### src/rtl/polynomial3_arbiter.sv
// ----------------------------------------------------------------------------
// polynomial3_arbiter
//
// Purpose:
//   Round-robin arbiter and sequencer that shares one Polynomial3 evaluator
//   (y = a*x^2 + b*x + c) among N_REQ requesters.
//
//   Transaction flow, one transaction at a time:
//     IDLE  -> grant one requester and latch its {a,b,c,x}
//     ISSUE -> present the operands to the evaluator
//     WAIT  -> wait for the evaluator result
//     RESP  -> return y to the granted requester
//
//   The arbiter performs no arithmetic; operands and the result pass through
//   unmodified.
//
// Configuration macro:
//   POLY3_ARB_TIMEOUT_EN
//     Defined:   adds a WAIT-state watchdog. After TIMEOUT_CYC cycles in WAIT
//                with no result, the response is returned with resp_y = 0 and
//                resp_err = 1.
//     Undefined: WAIT holds until the result arrives and o_resp_err is 0.
//
// Parameters:
//   N_REQ        number of requesters (2..16)
//   COEF_W       width of each unsigned coefficient a, b, c
//   X_W          width of unsigned x
//   Y_W          width of result y
//   TIMEOUT_CYC  WAIT watchdog limit in cycles (only with POLY3_ARB_TIMEOUT_EN)
//
// Ports:
//   i_clk         clock; all logic is on the rising edge
//   i_rst         asynchronous active-high reset
//   i_req_valid   per-requester request valid
//   o_req_ready   per-requester request accept (one-hot or zero, IDLE only)
//   i_req_coef    {a,b,c} per requester; requester i at slice i, a is the MSB
//   i_req_x       x per requester
//   o_ev_valid    operand valid to the evaluator
//   i_ev_ready    evaluator accepts the operands
//   o_ev_coef     latched {a,b,c}
//   o_ev_x        latched x
//   i_ev_y_valid  evaluator result strobe (single cycle)
//   i_ev_y        evaluator result
//   o_resp_valid  one-hot response valid to the owner
//   i_resp_ready  per-requester response accept
//   o_resp_y      result to the owner (shared bus)
//   o_resp_err    result invalid (watchdog timeout)
//   o_busy        high whenever the FSM is not in IDLE
// ----------------------------------------------------------------------------
module polynomial3_arbiter #(
  parameter int N_REQ       = 4,
  parameter int COEF_W      = 12,
  parameter int X_W         = 10,
  parameter int Y_W         = 46,
  parameter int TIMEOUT_CYC = 64
) (
  input  logic                        i_clk,
  input  logic                        i_rst,
  input  logic [N_REQ-1:0]            i_req_valid,
  output logic [N_REQ-1:0]            o_req_ready,
  input  logic [N_REQ*3*COEF_W-1:0]   i_req_coef,
  input  logic [N_REQ*X_W-1:0]        i_req_x,
  output logic                        o_ev_valid,
  input  logic                        i_ev_ready,
  output logic [3*COEF_W-1:0]         o_ev_coef,
  output logic [X_W-1:0]              o_ev_x,
  input  logic                        i_ev_y_valid,
  input  logic [Y_W-1:0]              i_ev_y,
  output logic [N_REQ-1:0]            o_resp_valid,
  input  logic [N_REQ-1:0]            i_resp_ready,
  output logic [Y_W-1:0]              o_resp_y,
  output logic                        o_resp_err,
  output logic                        o_busy
);

  localparam int IDX_W = (N_REQ > 1) ? $clog2(N_REQ) : 1;
  localparam int CW3   = 3 * COEF_W;

  // Catch illegal parameter values at elaboration time.
  if ((N_REQ < 2) || (N_REQ > 16)) begin : g_bad_n_req
    $error("polynomial3_arbiter: N_REQ must be in the range 2..16");
  end
  if (TIMEOUT_CYC < 1) begin : g_bad_timeout_cyc
    $error("polynomial3_arbiter: TIMEOUT_CYC must be at least 1");
  end

  typedef enum logic [1:0] {
    S_IDLE  = 2'd0,
    S_ISSUE = 2'd1,
    S_WAIT  = 2'd2,
    S_RESP  = 2'd3
  } state_t;

  state_t                 r_state;
  logic [IDX_W-1:0]       r_rr_ptr;
  logic [IDX_W-1:0]       r_owner;
  logic                   r_ev_valid;
  logic [CW3-1:0]         r_ev_coef;
  logic [X_W-1:0]         r_ev_x;
  logic [N_REQ-1:0]       r_resp_valid;
  logic [Y_W-1:0]         r_resp_y;
  logic                   r_busy;

  logic                   w_any;
  logic [IDX_W-1:0]       w_winner;
  int                     w_sum;
  logic [N_REQ-1:0]       w_owner_onehot;
  logic [IDX_W-1:0]       w_rr_next;
  logic                   w_owner_resp_ready;

`ifdef POLY3_ARB_TIMEOUT_EN
  localparam int TO_CNT_W = (TIMEOUT_CYC > 1) ? $clog2(TIMEOUT_CYC) : 1;
  localparam logic [TO_CNT_W-1:0] TO_LAST = TO_CNT_W'(TIMEOUT_CYC - 1);

  logic [TO_CNT_W-1:0]    r_wait_cnt;
  logic                   r_resp_err;
`endif

  assign w_any = |i_req_valid;

  // Round-robin winner: first valid requester searching upward from r_rr_ptr.
  // Scanning the offsets from high to low lets the lowest offset win last.
  always_comb begin
    w_winner = '0;
    w_sum    = 0;
    for (int k = N_REQ - 1; k >= 0; k--) begin
      w_sum = (int'(r_rr_ptr) + k) % N_REQ;
      if (i_req_valid[IDX_W'(w_sum)]) begin
        w_winner = IDX_W'(w_sum);
      end else begin
        w_winner = w_winner;
      end
    end
  end

  // Request accept is combinational so the grant handshake completes in the
  // same IDLE cycle; it is held low while reset is asserted.
  always_comb begin
    o_req_ready = '0;
    if ((r_state == S_IDLE) && w_any && !i_rst) begin
      o_req_ready[w_winner] = 1'b1;
    end else begin
      o_req_ready = '0;
    end
  end

  // Owner decode and the pointer value used after the response completes.
  always_comb begin
    w_owner_onehot     = N_REQ'(1) << r_owner;
    w_owner_resp_ready = i_resp_ready[r_owner];
    if (r_owner == IDX_W'(N_REQ - 1)) begin
      w_rr_next = '0;
    end else begin
      w_rr_next = r_owner + IDX_W'(1);
    end
  end

  // Transaction FSM with all outputs registered alongside the state.
  always_ff @(posedge i_clk or posedge i_rst) begin
    if (i_rst) begin
      r_state      <= S_IDLE;
      r_rr_ptr     <= '0;
      r_owner      <= '0;
      r_ev_valid   <= 1'b0;
      r_ev_coef    <= '0;
      r_ev_x       <= '0;
      r_resp_valid <= '0;
      r_resp_y     <= '0;
      r_busy       <= 1'b0;
`ifdef POLY3_ARB_TIMEOUT_EN
      r_wait_cnt   <= '0;
      r_resp_err   <= 1'b0;
`endif
    end else begin
      case (r_state)
        S_IDLE: begin
          // Grant handshake: the winner always sees ready, so any valid wins.
          if (w_any) begin
            r_owner    <= w_winner;
            r_ev_coef  <= i_req_coef[int'(w_winner) * CW3 +: CW3];
            r_ev_x     <= i_req_x[int'(w_winner) * X_W +: X_W];
            r_ev_valid <= 1'b1;
            r_busy     <= 1'b1;
            r_state    <= S_ISSUE;
          end else begin
            r_state    <= S_IDLE;
          end
        end

        S_ISSUE: begin
          if (i_ev_ready) begin
            r_ev_valid <= 1'b0;
            r_state    <= S_WAIT;
`ifdef POLY3_ARB_TIMEOUT_EN
            r_wait_cnt <= '0;
`endif
          end else begin
            r_state    <= S_ISSUE;
          end
        end

        S_WAIT: begin
          // A result in the same cycle the watchdog expires takes priority.
          if (i_ev_y_valid) begin
            r_resp_y     <= i_ev_y;
            r_resp_valid <= w_owner_onehot;
            r_state      <= S_RESP;
`ifdef POLY3_ARB_TIMEOUT_EN
            r_resp_err   <= 1'b0;
          end else if (r_wait_cnt == TO_LAST) begin
            r_resp_y     <= '0;
            r_resp_err   <= 1'b1;
            r_resp_valid <= w_owner_onehot;
            r_state      <= S_RESP;
          end else begin
            r_wait_cnt   <= r_wait_cnt + TO_CNT_W'(1);
            r_state      <= S_WAIT;
`else
          end else begin
            r_state      <= S_WAIT;
`endif
          end
        end

        S_RESP: begin
          // Only the owner's accept completes; the pointer moves past the owner.
          if (w_owner_resp_ready) begin
            r_resp_valid <= '0;
            r_busy       <= 1'b0;
            r_rr_ptr     <= w_rr_next;
            r_state      <= S_IDLE;
`ifdef POLY3_ARB_TIMEOUT_EN
            r_resp_err   <= 1'b0;
`endif
          end else begin
            r_state      <= S_RESP;
          end
        end

        default: begin
          r_state      <= S_IDLE;
          r_ev_valid   <= 1'b0;
          r_resp_valid <= '0;
          r_busy       <= 1'b0;
`ifdef POLY3_ARB_TIMEOUT_EN
          r_resp_err   <= 1'b0;
`endif
        end
      endcase
    end
  end

  assign o_ev_valid   = r_ev_valid;
  assign o_ev_coef    = r_ev_coef;
  assign o_ev_x       = r_ev_x;
  assign o_resp_valid = r_resp_valid;
  assign o_resp_y     = r_resp_y;
  assign o_busy       = r_busy;

`ifdef POLY3_ARB_TIMEOUT_EN
  assign o_resp_err   = r_resp_err;
`else
  assign o_resp_err   = 1'b0;
`endif

endmodule

### config.mk
export PLATFORM = ihp-sg13g2
export DESIGN_NAME = polynomial3_arbiter
export DESIGN_NICKNAME = d
export VERILOG_FILES = /design/src/rtl/polynomial3_arbiter.sv
export SDC_FILE = /design/constraint.sdc
export NUM_CORES = 1
export LEC_CHECK = 0
export ABC_AREA = 1
export BUFFER_PORTS_ARGS = -buffer_cell sg13g2_buf_1
export CORE_MARGIN = 24
export CORE_UTILIZATION = 52
export CTS_CLUSTER_SIZE = 8
export DETAILED_ROUTE_END_ITERATION = 10
export PLACE_DENSITY_LB_ADDON = 0.15
export SLEW_MARGIN = 20
export SYNTH_ARGS = -nofsm -noshare
export SYNTH_HDL_FRONTEND = slang
export SYNTH_SLANG_ARGS = --single-unit
export TNS_END_PERCENT = 100
### constraint.sdc
create_clock -name i_clk -period 6.18 [get_ports i_clk]
set_input_delay 0.309 -clock i_clk [delete_from_list [all_inputs] [get_ports i_clk]]
set_output_delay 0.309 -clock i_clk [all_outputs]
set_load 0.05 [all_outputs]
### ihp-sg13g2_excerpts/config.mk
# From ihp-sg13g2/config.mk (excerpt)
# A value set with ?= is a default, which the design's own settings replace.
export DONT_USE_CELLS += \
sg13g2_lgcp_1 \
sg13g2_sighold \
sg13g2_slgcp_1 \
sg13g2_dfrbp_2
export IO_PLACER_V ?= Metal2
export IO_PLACER_H ?= Metal3
export CORE_MARGIN ?= 17.5
export PLACE_DENSITY ?= 0.65
export MIN_ROUTING_LAYER    ?= Metal2
export MAX_ROUTING_LAYER    ?= Metal5
### ihp-sg13g2_excerpts/tech.lef
# From ihp-sg13g2/lef/sg13g2_tech.lef (excerpt)
LAYER Metal2
  TYPE ROUTING ;
  DIRECTION VERTICAL ;
  PITCH 0.48 ;
  WIDTH 0.20 ;
END Metal2
LAYER Metal3
  TYPE ROUTING ;
  DIRECTION HORIZONTAL ;
  PITCH 0.42 ;
  WIDTH 0.20 ;
END Metal3
LAYER Metal4
  TYPE ROUTING ;
  DIRECTION VERTICAL ;
  PITCH 0.48 ;
  WIDTH 0.20 ;
END Metal4
LAYER Metal5
  TYPE ROUTING ;
  DIRECTION HORIZONTAL ;
  PITCH 0.42 ;
  WIDTH 0.20 ;
END Metal5
# From ihp-sg13g2/lef/sg13g2_stdcell.lef (excerpt)
SITE CoreSite
  CLASS CORE ;
  SIZE 0.48 BY 3.78 ;
END CoreSite
### ihp-sg13g2_excerpts/setRC.tcl
# From ihp-sg13g2/setRC.tcl (excerpt)
# kohm/um and pF/um, for estimates until the routed wires are extracted.
set_layer_rc -layer Metal2 -resistance 2.53519E-03 -capacitance 1.69121E-04
set_layer_rc -layer Metal3 -resistance 1.54329E-03 -capacitance 1.82832E-04
set_layer_rc -layer Metal4 -resistance 6.31424E-04 -capacitance 1.66454E-04
set_layer_rc -layer Metal5 -resistance 6.84051E-04 -capacitance 8.57431E-05
set_wire_rc -signal -resistance 2.07259E-03 -capacitance 1.73072E-04
set_wire_rc -clock -resistance 2.48603E-03 -capacitance 1.44812E-04
### ihp-sg13g2_excerpts/cells.lib
/* An excerpt, not the whole library; the values are those that the flow read. It holds, for a
   selection of cell families, the type with the most instances after synthesis of run 1. Some cells
   of the worst setup path after synthesis of run 1 are included. Some of that path's arcs have
   their delay table, with only the index points near the path's slews and loads. Other cells,
   attributes and tables are omitted. */
/* ihp-sg13g2/lib/sg13g2_stdcell_typ_1p20V_25C.lib */
library (sg13g2_stdcell_typ_1p20V_25C) {
  delay_model : table_lookup;
  capacitive_load_unit (1,pf);
  leakage_power_unit : "1pW";
  time_unit : "1ns";
  voltage_unit : "1V";
  nom_temperature : 25;
  nom_voltage : 1.2;
  operating_conditions (sg13g2_stdcell_typ_1p20V_25C) {
    process : 1;
    temperature : 25;
    voltage : 1.2;
  }
  lu_table_template (TIMING_DELAY_7x7ds1) {
    variable_1 : input_net_transition;
    variable_2 : total_output_net_capacitance;
  }
  cell (sg13g2_a21oi_1) {
    area : 9.072;
    cell_leakage_power : 114.477;
    pin (Y) {
      direction : "output";
      function : "!((A1*A2)+B1)";
      max_capacitance : 0.3;
    }
    pin (A1) {
      direction : "input";
      capacitance : 0.00301392;
    }
    pin (A2) {
      direction : "input";
      capacitance : 0.00304949;
    }
    pin (B1) {
      direction : "input";
      capacitance : 0.00287829;
    }
  }
  cell (sg13g2_dfrbpq_1) {
    area : 48.9888;
    cell_leakage_power : 510.516;
    pin (Q) {
      direction : "output";
      function : "IQ";
      max_capacitance : 0.3;
    }
    pin (CLK) {
      direction : "input";
      capacitance : 0.00276968;
    }
    pin (D) {
      direction : "input";
      capacitance : 0.00141962;
    }
    pin (RESET_B) {
      direction : "input";
      capacitance : 0.00508666;
    }
    ff (IQ,IQN) {
      clear : "RESET_B'";
      clocked_on : "CLK";
      next_state : "D";
    }
  }
  cell (sg13g2_inv_1) {
    area : 5.4432;
    pin (Y) {
      direction : "output";
      function : "!(A)";
      max_capacitance : 0.3;
      timing () {
        related_pin : "A";
        timing_sense : negative_unate;
        timing_type : combinational;
        cell_rise (TIMING_DELAY_7x7ds1) {
          index_1 ("0.0186, 0.0966");
          index_2 ("0.108, 0.18, 0.3");
          values ( \
            "0.318905, 0.518173, 0.849492", \
            "0.363448, 0.563548, 0.894211" \
          );
        }
      }
    }
    pin (A) {
      direction : "input";
      capacitance : 0.00286745;
    }
  }
  cell (sg13g2_mux2_1) {
    area : 18.144;
    cell_leakage_power : 246.339;
    pin (X) {
      direction : "output";
      function : "(!S*A0)+(S*A1)";
      max_capacitance : 0.3;
    }
    pin (A0) {
      direction : "input";
      capacitance : 0.00278055;
    }
    pin (A1) {
      direction : "input";
      capacitance : 0.00288461;
    }
    pin (S) {
      direction : "input";
      capacitance : 0.00505031;
    }
  }
  cell (sg13g2_nand2_1) {
    area : 7.2576;
    pin (Y) {
      direction : "output";
      function : "!(A*B)";
      max_capacitance : 0.3;
      timing () {
        related_pin : "B";
        timing_sense : negative_unate;
        timing_type : combinational;
        cell_fall (TIMING_DELAY_7x7ds1) {
          index_1 ("1.263, 2.5074");
          index_2 ("0.001, 0.0234");
          values ( \
            "0.151386, 0.445147", \
            "0.202186, 0.606791" \
          );
        }
      }
    }
    pin (A) {
      direction : "input";
      capacitance : 0.00288593;
    }
    pin (B) {
      direction : "input";
      capacitance : 0.00297812;
    }
  }
  cell (sg13g2_nand3_1) {
    area : 9.072;
    cell_leakage_power : 87.1848;
    pin (Y) {
      direction : "output";
      function : "!(A*B*C)";
      max_capacitance : 0.3;
    }
    pin (A) {
      direction : "input";
      capacitance : 0.00287977;
    }
    pin (B) {
      direction : "input";
      capacitance : 0.00300949;
    }
    pin (C) {
      direction : "input";
      capacitance : 0.00297917;
    }
  }
  cell (sg13g2_nor2b_1) {
    area : 9.072;
    cell_leakage_power : 130.258;
    pin (Y) {
      direction : "output";
      function : "!(A+!B_N)";
      max_capacitance : 0.3;
    }
    pin (A) {
      direction : "input";
      capacitance : 0.00292348;
    }
    pin (B_N) {
      direction : "input";
      capacitance : 0.00226593;
    }
  }
  cell (sg13g2_nor3_1) {
    area : 9.072;
    pin (Y) {
      direction : "output";
      function : "!(A+B+C)";
      max_capacitance : 0.3;
      timing () {
        related_pin : "B";
        timing_sense : negative_unate;
        timing_type : combinational;
        cell_rise (TIMING_DELAY_7x7ds1) {
          index_1 ("0.0966, 0.174, 0.3294, 0.6408");
          index_2 ("0.039, 0.0648, 0.108");
          values ( \
            "0.436026, 0.66196, 1.03993", \
            "0.462346, 0.688677, 1.06671", \
            "0.51581, 0.743072, 1.12124", \
            "0.614888, 0.851935, 1.23404" \
          );
        }
      }
    }
    pin (A) {
      direction : "input";
      capacitance : 0.00301098;
    }
    pin (B) {
      direction : "input";
      capacitance : 0.00302226;
    }
    pin (C) {
      direction : "input";
      capacitance : 0.00289876;
    }
  }
}
; Use of the excerpt's cells after synthesis of run 1
[synth_cells_by_type]
columns = cell_type, n, total_area_um2
row1 = nand3_1, 150, 1360.8
row2 = dfrbpq_1, 104, 5094.8
row3 = nor2b_1, 60, 544.3
row4 = nand2_1, 53, 384.7
row5 = mux2_1, 46, 834.6
row6 = a21oi_1, 35, 317.5
row7 = inv_1, 18, 98.0
row8 = nor3_1, 8, 72.6
row9 = types not in the excerpt (19), 206, 2295.2
row10 = all cells, 680, 11002.5

; Slew, load and delay along the worst setup path after synthesis of run 1
; OpenSTA, ideal clock, no wires.
[synth_launch]
kind = input to output
port_arrival_ns = 0.3090
[synth_path_arcs]
columns = cell_type, pins, edge_in_out, in_slew_ns, load_cap_pF, arc_delay_ns, out_arrival_ns
row1 = inv_1, A to Y, fall to rise, 0.0000, 0.5331, 1.4828, 1.7918
row2 = nand2_1, B to Y, rise to fall, 2.1484, 0.0122, 0.3733, 2.1651
row3 = nor3_1, B to Y, fall to rise, 0.3130, 0.0500, 0.6070, 2.7722
[synth_path_end]
arrival_ns = 2.7722
required_time_ns = 5.8710
path_slack_ns = 3.0988

==> flow_metrics.env, run 1 <==
export IMPL_drc=0
export IMPL_clkLatencyLatePin_ns=0.29
export IMPL_placedCellCount=1050
export IMPL_first_pass_iters=4
export IMPL_tns_ns=0
export IMPL_avgViaCountPerCell=5.58
export IMPL_drt_total_wl_mm=32.8
export IMPL_syn_nets=922
export IMPL_tightest_slew_ns=0.311
export IMPL_r2r_end="o_ev_coef[7]$_DFFE_PP0P_"
export IMPL_fin_worst_skew_ns=0.0110
export IMPL_die_width_um=193
export IMPL_setup_worst_path_start_class="flop"
export IMPL_cts_tree="built"
export IMPL_die_h_um=193
export IMPL_synth_most_common_cell="nand3_1"
export IMPL_grt_pass1_vias=6369
export IMPL_clkSinkCount=104
export IMPL_cellPowerDensity_mw_per_mm2=300
export IMPL_gp_congestion=0.611
export IMPL_max_freq_mhz=428
export IMPL_yosys_area_top_type="dfrbpq_1"
export IMPL_ir_worst_vdd_mv=3.87
export IMPL_critPathMaxFanout=8
export IMPL_final_layout_size_suffix_gt1_share_pct=9.30
export IMPL_period_share_pct=37.8
export IMPL_violations="max-fanout violations"
export IMPL_num_fill_cells=1024
export IMPL_vias=6000
export IMPL_cts_setup_buffers=0
export IMPL_fp_coreArea_sq_mm=0.0203
export IMPL_rows=37
export IMPL_final_setup_viol_count=0
export IMPL_grt_overflow=0
export IMPL_fin_cells=1075
export IMPL_start_util_pct=54.1
export IMPL_synth_common_cells="150 x nand3_1, 104 x dfrbpq_1, 60 x nor2b_1"
export IMPL_min_path_cells=2
export IMPL_drv_slew=0
export IMPL_synth_cell_area_sq_mm=0.0110
export IMPL_status="finished, violations left"
export IMPL_r2r_worst_path_cells=15
export IMPL_hold_viol=0
export IMPL_maxCapViolations=0
export IMPL_taps=0
export IMPL_synth_top_area_share_pct=46.3
export IMPL_globalRouteTotalUtil_pct=11.5
export IMPL_maxSlewHeadroom_pct=87.6
export IMPL_rsz0062_at_grt="no"
export IMPL_die_area_sq_mm=0.0374
export IMPL_ys_flop_type="dfrbpq_1"
export IMPL_cts_resized=0
export IMPL_ys_types=27
export IMPL_r2r_start="r_rr_ptr[0]$_DFFE_PP0P_"
export IMPL_io_pins=345
export IMPL_grt_max_degree=17
export IMPL_final_antenna_net_count=0
export IMPL_rrSetupSlack_ns=3.99
export IMPL_grt_pass1_wl_mm=47.2
export IMPL_synth_warnings=1
export IMPL_synth_area_top_cells="dfrbpq_1 46%, nand3_1 12%, mux2_1 7.6%"
export IMPL_syn_inst=680
export IMPL_antenna_cells=0
export IMPL_nNetsFinal=1311
export IMPL_whs_endpoint="o_resp_y[8]$_DFFE_PP0P_"
export IMPL_clockBufferDepth=2
export IMPL_cts_root_buf="buf_8"
export IMPL_cp_end_kind="output port"
export IMPL_p_leak_nw=469
export IMPL_cts_hold_buf=0
export IMPL_period_minus_slack_ns=2.33
export IMPL_dp_hpwl_mm=28.1
export IMPL_cts_buffers_inserted=17
export IMPL_cp_arrival_ns=2.02
export IMPL_hold_class="in2reg"
export IMPL_areaGrowthSynthToFinish_pct=29.3
export IMPL_critPathKind="reg2out"
export IMPL_drtIter0Drc=424
export IMPL_drv_fanout=1
export IMPL_cts_htree_levels=4
export IMPL_min_from="i_ev_y[8]"
export IMPL_ys_ff_latch=104
export IMPL_crit_required_ns=5.87
export IMPL_wl_per_cell_um=30.5
export IMPL_portBuffers=343
export IMPL_antenna_found_initial=0
export IMPL_cts_clk_slew_worst_paths_ns=0.03
export IMPL_ys_seq_area_share_pct=46.3
export IMPL_synth_avg_cell_area_sq_um=16.2
-- critical path, cell delays in order, from the launching register on --
cell and delay [ns]:
dfrbpq_1 0.25, buf_1 0.20, nor2_1 0.10, nor3_1 0.20, nor2_1 0.09, nor2b_1 0.08
nor2b_1 0.25, buf_1 0.25, nor3_1 0.09, buf_1 0.21
-- sequential cells by signal, indices dropped and copies added (netlist names) --
register	flops
o_ev_valid	1
r_rr_ptr	2
r_state	2
r_owner	2
o_resp_y	46
o_resp_valid	4
o_ev_coef	36
o_busy	1
o_ev_x	10
-- cell type report --
| cell class | instances | area (sq um) | area share [%] |
|---|---|---|---|
| multi-input combinational | 505 | 5160 | 36.3 |
| clock buffer | 17 | 749 | 5.27 |
| clock inverter | 8 | 43.5 | 0.306 |
| timing repair buffer | 420 | 3050 | 21.4 |
| sequential | 104 | 5090 | 35.8 |
| inverter | 20 | 116 | 0.816 |
| tie | 1 | 7.26 | 0.0510 |
-- through the flow --
step | area, sq um | hold WS [ns] | utilization, % | worst slack, ns | power (mW)
after floorplan | 11000 | 0.309 | - | 3.10 | 3.25
after global routing | 14200 | 0.169 | 69.9 | 3.63 | 4.52
after global placement | 13400 | 0.287 | 66.0 | 4.07 | 3.66
after detailed placement | 13400 | 0.294 | 66.0 | 4.05 | 3.68
after CTS | 14200 | 0.183 | 69.9 | 3.88 | 4.29
final | 14200 | 0.201 | 69.9 | 3.85 | 4.27
-- placed cells by master, fill, tap and decap left out, types with 7 or more instances in the layout --
cell type	n
nand2b_1	47
nor3_1	8
nand2_1	53
nand3_1	150
inv_1	26
a21oi_2	15
buf_16	16
nor2b_1	60
a21oi_1	35
nor2_1	12
nand2_2	24
mux2_1	46
nor2b_2	35
nor2_2	7
o21ai_1	8
dfrbpq_1	104
buf_1	420
-- layer usage --
metal   GRT usage (%)  up-vias  wire (um)
Metal1              -     3134          -
Metal3           19.5      139      15900
Metal5              0        -          5
Metal2           27.1     2723      15800
Metal4          0.421        4       1090
-- logic make-up after synthesis --
family / count (synthesis) / share of synthesized area [%]
compound gates: 60 / 5.74
xor+xnor: 2 / 0.264
buf+inv: 70 / 6.70
flops: 104 / 46.3
mux: 46 / 7.59
other cells: 1 / 0.0660
simple gates: 397 / 33.3
-- worst max-delay path by stage --
stage,to,cells after the start,start
2_1_floorplan,o_req_ready[2],3,i_rst
3_3_place_gp,o_ev_x[4]$_DFFE_PP0P_,13,r_rr_ptr[0]$_DFFE_PP0P_
3_5_place_dp,o_ev_x[4]$_DFFE_PP0P_,13,r_rr_ptr[0]$_DFFE_PP0P_
4_1_cts,o_req_ready[2],9,r_rr_ptr[0]$_DFFE_PP0P_
5_1_grt,o_req_ready[3],9,r_rr_ptr[0]$_DFFE_PP0P_
6_report,o_req_ready[3],9,r_rr_ptr[0]$_DFFE_PP0P_
-- where the power goes --
part / switching (mW) / internal (mW)
clock: 0.200 / 0.391
combinational: 1.45 / 0.733
sequential: 0.108 / 1.38
No activity file was read; power rests on OpenSTA's default activity.
==> run 2: changes to the inputs <==
--- a/config.mk
+++ b/config.mk
@@ -8,7 +8,7 @@
 export ABC_AREA = 1
 export BUFFER_PORTS_ARGS = -buffer_cell sg13g2_buf_1
 export CORE_MARGIN = 24
-export CORE_UTILIZATION = 52
+export CORE_UTILIZATION = 43
 export CTS_CLUSTER_SIZE = 8
 export DETAILED_ROUTE_END_ITERATION = 10
 export PLACE_DENSITY_LB_ADDON = 0.15
==> constraint.sdc (replaced) <==
create_clock -name i_clk -period 2.1 [get_ports i_clk]
set_input_delay 0.105 -clock i_clk [delete_from_list [all_inputs] [get_ports i_clk]]
set_output_delay 0.105 -clock i_clk [all_outputs]
set_load 0.05 [all_outputs]
==> run 2 against run 1 <==
The run still ends with max-fanout violations unresolved. Via count up 2.9%. Combinational power rose to 3.0 times the previous value. Design area up 6.2%. Final cell count up 5.5%. Count of clock-buffer cells in the layout unchanged.
==> flow_metrics.env, run 2 (synthesis results as in run 1) <==
export IMPL_clockBufferDepth=2
export IMPL_nNetsFinal=1370
export IMPL_clkSinkCount=104
export IMPL_violations="max-fanout violations"
export IMPL_drt_total_wl_mm=36.1
export IMPL_largest_register_ffs=46
export IMPL_die_h_um=208
export IMPL_final_layout_size_suffix_gt1_share_pct=9.88
export IMPL_rrSetupSlack_ns=0.27
export IMPL_drc=0
export IMPL_ir_worst_vdd_mv=25.7
export IMPL_taps=0
export IMPL_areaGrowthSynthToFinish_pct=37.2
export IMPL_clkLatencyLatePin_ns=0.31
export IMPL_wl_metal2_mm=17.4
export IMPL_rows=41
export IMPL_r2r_end="o_ev_coef[5]$_DFFE_PP0P_"
export IMPL_grt_pass1_wl_mm=50.5
export IMPL_tns_ns=0
export IMPL_drv_fanout=1
export IMPL_gp_congestion=0.619
export IMPL_critPathKind="reg2out"
export IMPL_grt_overflow=0
export IMPL_crit_start="r_rr_ptr[0]$_DFFE_PP0P_"
export IMPL_wl_per_cell_um=31.9
export IMPL_cellPowerDensity_mw_per_mm2=844
export IMPL_die_area_sq_mm=0.0432
export IMPL_portBuffers=343
export IMPL_crit_required_ns=2.00
export IMPL_cts_buffers_inserted=17
export IMPL_first_pass_iters=4
export IMPL_hold_class="in2reg"
export IMPL_p_leak_nw=712
export IMPL_period_share_pct=93.0
export IMPL_hold_viol=0
export IMPL_maxSlewHeadroom_pct=87.3
export IMPL_tightest_slew_ns=0.318
export IMPL_cts_setup_buffers=0
export IMPL_drv_slew=0
export IMPL_r2r_worst_path_cells=16
export IMPL_cp_arrival_ns=1.85
export IMPL_most_common_layout_cells="424 x buf_1, 150 x nand3_1, 104 x dfrbpq_1"
export IMPL_cts_root_buf="buf_8"
export IMPL_setup_worst_path_start_class="flop"
export IMPL_antenna_found_initial=0
export IMPL_start_util_pct=44.4
export IMPL_maxCapViolations=0
export IMPL_placedCellCount=1064
export IMPL_fin_cells=1134
export IMPL_grt_pass1_vias=6671
export IMPL_r2r_start="r_rr_ptr[0]$_DFFE_PP0P_"
export IMPL_cp_end_kind="output port"
export IMPL_grt_max_degree=17
export IMPL_cts_tree="built"
export IMPL_fp_coreArea_sq_mm=0.0248
export IMPL_final_antenna_net_count=0
export IMPL_antenna_cells=0
export IMPL_globalRouteTotalUtil_pct=10.8
export IMPL_final_common_cell="buf_1"
export IMPL_min_from="i_ev_y[21]"
export IMPL_crit_end="o_req_ready[0]"
export IMPL_fin_worst_skew_ns=0.0115
export IMPL_period_minus_slack_ns=1.95
export IMPL_vias=6175
export IMPL_drtIter0Drc=367
export IMPL_dp_hpwl_mm=29.4
export IMPL_critPathMaxFanout=8
export IMPL_cts_clk_slew_worst_paths_ns=0.03
export IMPL_io_pins=345
export IMPL_wl_metal4_mm=1.11
export IMPL_status="finished, violations left"
export IMPL_max_freq_mhz=512
export IMPL_avgViaCountPerCell=5.45
export IMPL_final_setup_viol_count=0
export IMPL_route_metal3_wl_mm=17.6
export IMPL_rsz0062_at_grt="no"
export IMPL_die_width_um=208
export IMPL_cts_htree_levels=4
==> run 2: cell type report <==
type                       count  area (sq um)
clock buffer                  17           749
timing repair buffer         479          3920
clock inverter                 8          43.5
inverter                      20           118
fill                        1313          9670
multi-input combinational    505          5170
tie                            1          7.26
sequential                   104          5090
==> run 2: worst max-delay path, cell delays in order (launching register included) <==
cell      delay [ns]
dfrbpq_1        0.28
buf_1           0.18
o21ai_1         0.11
nand2_1         0.05
nand2_1         0.07
o21ai_1         0.12
nand2_2         0.12
buf_1           0.16
buf_2           0.16
nor3_1          0.12
buf_2           0.18
==> run 2: how the worst min path moves through the flow <==
stage               cells after the start                       end  slack [ns]
finish                                  2  o_resp_y[21]$_DFFE_PP0P_       0.009
global route                            2  o_resp_y[21]$_DFFE_PP0P_       0.007
CTS                                     2  o_resp_y[27]$_DFFE_PP0P_       0.001
detailed placement                      2    o_ev_valid$_DFFE_PP0P_        0.29
global placement                        2    o_ev_valid$_DFFE_PP0P_        0.29
floorplan                               1  o_resp_y[11]$_DFFE_PP0P_        0.24
==> run 2: per-layer routing <==
layer,up-vias,share of wire (%),GRT usage (%)
Metal2,2787,48,24.8
Metal5,-,0,0
Metal4,0,3.1,0.462
Metal3,127,49,18.6
Metal1,3261,-,-
==> run 2: per-stage QoR <==
step / hold WS [ns] / utilization (%) / power, mW / area [sq um] / worst slack [ns]
floorplan: 0.236 / - / 9.54 / 11000 / 0.297
global placement: 0.290 / 54.7 / 10.9 / 13600 / 0.274
detailed placement: 0.291 / 54.7 / 10.9 / 13600 / 0.223
CTS: 0.000961 / 60.7 / 12.7 / 15000 / 0.0478
global route: 0.00659 / 61.0 / 13.5 / 15100 / 0.0183
finish: 0.00917 / 61.0 / 12.7 / 15100 / 0.148
==> run 2: report_power, final <==
| part | total (mW) | switching, mW | internal (mW) |
|---|---|---|---|
| Clock | 1.75 | 0.599 | 1.15 |
| Sequential | 4.41 | 0.337 | 4.07 |
| Combinational | 6.58 | 4.30 | 2.28 |
| Total | 12.7 | 5.24 | 7.50 |
==> run 2: timing repair <==
item                                   4_1_cts  5_1_grt
endpoints found under the hold margin       41        4
setup endpoints to repair                    0        4
gates resized for setup                      0        4
hold buffers                                41        4
==> run 3: changes to the inputs <==
--- a/config.mk
+++ b/config.mk
@@ -7,10 +7,13 @@
 export LEC_CHECK = 0
 export ABC_AREA = 1
 export BUFFER_PORTS_ARGS = -buffer_cell sg13g2_buf_1
+export CORE_ASPECT_RATIO = 0.9
 export CORE_MARGIN = 24
 export CORE_UTILIZATION = 43
 export CTS_CLUSTER_SIZE = 8
 export DETAILED_ROUTE_END_ITERATION = 10
+export GPL_TIMING_DRIVEN = 0
+export MAX_ROUTING_LAYER = Metal4
 export PLACE_DENSITY_LB_ADDON = 0.15
 export SLEW_MARGIN = 20
 export SYNTH_ARGS = -nofsm -noshare
==> run 3 against run 2 <==
The flow still finishes with violations (max-fanout violations). Global-route usage increased by 6.2 points. Sequential power about the same. Combinational power increased by 17%. Register-to-register slack got worse by 0.06 ns. First-iteration DRC count down 7.1%. Final cell count is 2.2% higher. Worst setup slack better by 0.035 ns. Count of clock-buffer cells in the layout unchanged. Largest cell class unchanged. Highest routed layer unchanged.
==> flow_metrics.env, run 3 (synthesis results as in run 1) <==
export IMPL_grt_pass1_vias=7036
export IMPL_grt_overflow=0
export IMPL_final_common_cell="buf_1"
export IMPL_vias=6582
export IMPL_period_minus_slack_ns=1.92
export IMPL_rows=39
export IMPL_final_antenna_net_count=0
export IMPL_power_switching_mw=5.76
export IMPL_tns_ns=0
export IMPL_final_setup_viol_count=0
export IMPL_clkLatencyLatePin_ns=0.30
export IMPL_wl_per_cell_um=34.8
export IMPL_combPwrFrac_pct=55.5
export IMPL_critPathSlowestCell="dfrbpq_2"
export IMPL_grt_pass1_wl_mm=57.1
export IMPL_most_common_layout_cells="403 x buf_1, 150 x nand3_1, 103 x dfrbpq_1"
export IMPL_hold_viol=0
export IMPL_violations="max-fanout violations"
export IMPL_gp_congestion=0.792
export IMPL_r2r_worst_path_cells=19
export IMPL_r2r_end="o_ev_coef[0]$_DFFE_PP0P_"
export IMPL_hold_class="in2reg"
export IMPL_io_pins=345
export IMPL_critPathMaxFanout=8
export IMPL_maxCapViolations=0
export IMPL_cts_htree_levels=4
export IMPL_globalRouteTotalUtil_pct=17.0
export IMPL_fp_coreArea_sq_mm=0.0248
export IMPL_areaGrowthSynthToFinish_pct=41.9
export IMPL_cp_arrival_ns=1.81
export IMPL_cts_root_buf="buf_8"
export IMPL_portBuffers=343
export IMPL_nNetsFinal=1395
export IMPL_crit_top_cell="buf_4"
export IMPL_drv_slew=0
export IMPL_cellPowerDensity_mw_per_mm2=885
export IMPL_rsz0062_at_grt="no"
export IMPL_ir_worst_vdd_mv=10.9
export IMPL_die_area_sq_mm=0.0433
export IMPL_intPower_mw=8.06
export IMPL_fin_area_sq_mm=0.0156
export IMPL_rrSetupSlack_ns=0.21
export IMPL_whs_endpoint="o_resp_y[12]$_DFFE_PP0P_"
export IMPL_clkSinkCount=104
export IMPL_final_layout_size_suffix_gt1_share_pct=13.9
export IMPL_die_h_um=200
export IMPL_cpPeakStageDelay_ns=0.22
export IMPL_clockBufferDepth=2
export IMPL_grt_max_degree=17
export IMPL_cp_end_kind="output port"
export IMPL_maxSlewHeadroom_pct=88.6
export IMPL_start_util_pct=44.3
export IMPL_cts_tree="built"
export IMPL_drv_fanout=1
export IMPL_p_leak_nw=688
export IMPL_status="finished, violations left"
export IMPL_critPathKind="reg2out"
export IMPL_dp_hpwl_mm=32.8
export IMPL_max_freq_mhz=522
export IMPL_drc=0
export IMPL_antenna_cells=0
export IMPL_swShare_pct=41.7
export IMPL_worst_path_buf_inv=7
export IMPL_cts_clk_slew_worst_paths_ns=0.03
export IMPL_antenna_found_initial=0
export IMPL_place_area_sq_mm=0.0139
export IMPL_min_from="i_ev_y[12]"
export IMPL_r2r_start="r_rr_ptr[0]$_DFFE_PP0P_"
export IMPL_path_delay_family="buffers and inverters"
export IMPL_period_share_pct=91.3
export IMPL_taps=0
export IMPL_drtIter0Drc=341
export IMPL_cts_buffers_inserted=17
export IMPL_fin_worst_skew_ns=0.00547
export IMPL_drt_total_wl_mm=40.3
export IMPL_setup_worst_path_start_class="flop"
export IMPL_crit_required_ns=2.00
export IMPL_path_cells="buf_8 > buf_2 > o21ai_1 > nand2_1 > nand2_1 > o21ai_1 > nand2_2 > buf_4 > buf_4 > buf_4 > buf_4 > nor3_2 > buf_4"
export IMPL_tightest_slew_ns=0.285
export IMPL_first_pass_iters=4
export IMPL_p_clk_share_pct=12.7
export IMPL_die_width_um=217
export IMPL_avgViaCountPerCell=5.68
export IMPL_largest_register_ffs=46
export IMPL_pwr_share_seq_pct=31.8
export IMPL_min_path_cells=2
run 3: cell count changes in the layout (fill, tap and decap cells not counted):
cell | previous run | this run
dfrbpq_1 | 104 | 103
buf_4 | 3 | 13
nor3_2 | 0 | 3
buf_8 | 1 | 13
nor2b_1 | 59 | 60
nor2b_2 | 36 | 35
buf_1 | 424 | 403
dfrbpq_2 | 0 | 1
nor3_1 | 8 | 5
buf_2 | 7 | 31
run 3: area by class of cell:
cell class | count | area, sq um
flip-flops and latches | 104 | 5100
clock inverters | 8 | 43.5
plain buffers | 50 | 621
fillers | 1325 | 9220
tie cells | 1 | 7.26
multi-input cells | 505 | 5190
clock buffers | 17 | 749
repair buffers | 454 | 3790
inverters | 20 | 118
run 3: per-layer routing:
layer	track usage, %	part of all wire, %	up-vias	wire length (um)
Metal3	20.2	47	176	18900
Metal1	-	-	3319	-
Metal2	29.4	50	3087	20000
Metal5	-	0	-	0
Metal4	0.444	3.3	0	1340
run 3: timing repair:
| item | in CTS | in global routing |
|---|---|---|
| resized for setup | 14 | 19 |
| setup buffers | 1 | 3 |
| pin swaps | 1 | 3 |
| endpoints found under the hold margin | 45 | 0 |
| setup endpoints to repair | 42 | 44 |
| hold buffers | 45 | 0 |
run 3: per-stage QoR:
step | utilization, % | power [mW] | setup slack (ns) | std cells | hold WS (ns)
after global routing | 62.9 | 14.6 | 0.0121 | 1159 | 0.0118
after global placement | 54.3 | 11.4 | 0.0745 | 1023 | 0.288
after detailed placement | 56.1 | 11.9 | -0.145 | 1085 | 0.293
after floorplan | - | 9.54 | 0.297 | 680 | 0.236
after CTS | 62.5 | 13.7 | 0.00230 | 1156 | 0.00686
final | 62.9 | 13.8 | 0.183 | 1159 | 0.0203
run 3: power by group through the flow:
stage | registers (mW) | clock network [mW] | logic, mW
after floorplan | 5.86 | 0 | 3.68
after global placement | 4.36 | 0 | 7.03
after detailed placement | 4.39 | 0 | 7.48
after CTS | 4.38 | 1.77 | 7.60
after global routing | 4.47 | 1.84 | 8.28
final | 4.40 | 1.75 | 7.67
run 3: worst reg2reg max path, stage by stage (launching register included):
cell	delay [ns]
dfrbpq_2	0.22
buf_8	0.09
buf_2	0.12
xnor2_1	0.12
nor2_1	0.07
nor2_2	0.06
nand2_2	0.07
nand2_2	0.05
nand2_2	0.05
nand2_2	0.04
buf_8	0.08
buf_4	0.11
nor2_2	0.04
buf_4	0.10
buf_8	0.09
buf_1	0.17
nand2_1	0.07
nand3_1	0.09
nor2b_1	0.11
nor2b_2	0.04
run 3: worst max-delay path by stage:
stage,endpoint,from,cells past startpoint,slack [ns]
global route,o_ev_coef[0]$_DFFE_PP0P_,r_rr_ptr[0]$_DFFE_PP0P_,15,0.01
finish,o_req_ready[0],r_rr_ptr[0]$_DFFE_PP0P_,13,0.18
CTS,o_req_ready[0],r_rr_ptr[0]$_DFFE_PP0P_,13,0.002
detailed placement,o_ev_coef[34]$_DFFE_PP0P_,r_rr_ptr[0]$_DFFE_PP0P_,16,-0.15
global placement,o_req_ready[1],i_rst,5,0.07
floorplan,o_req_ready[2],i_rst,3,0.30
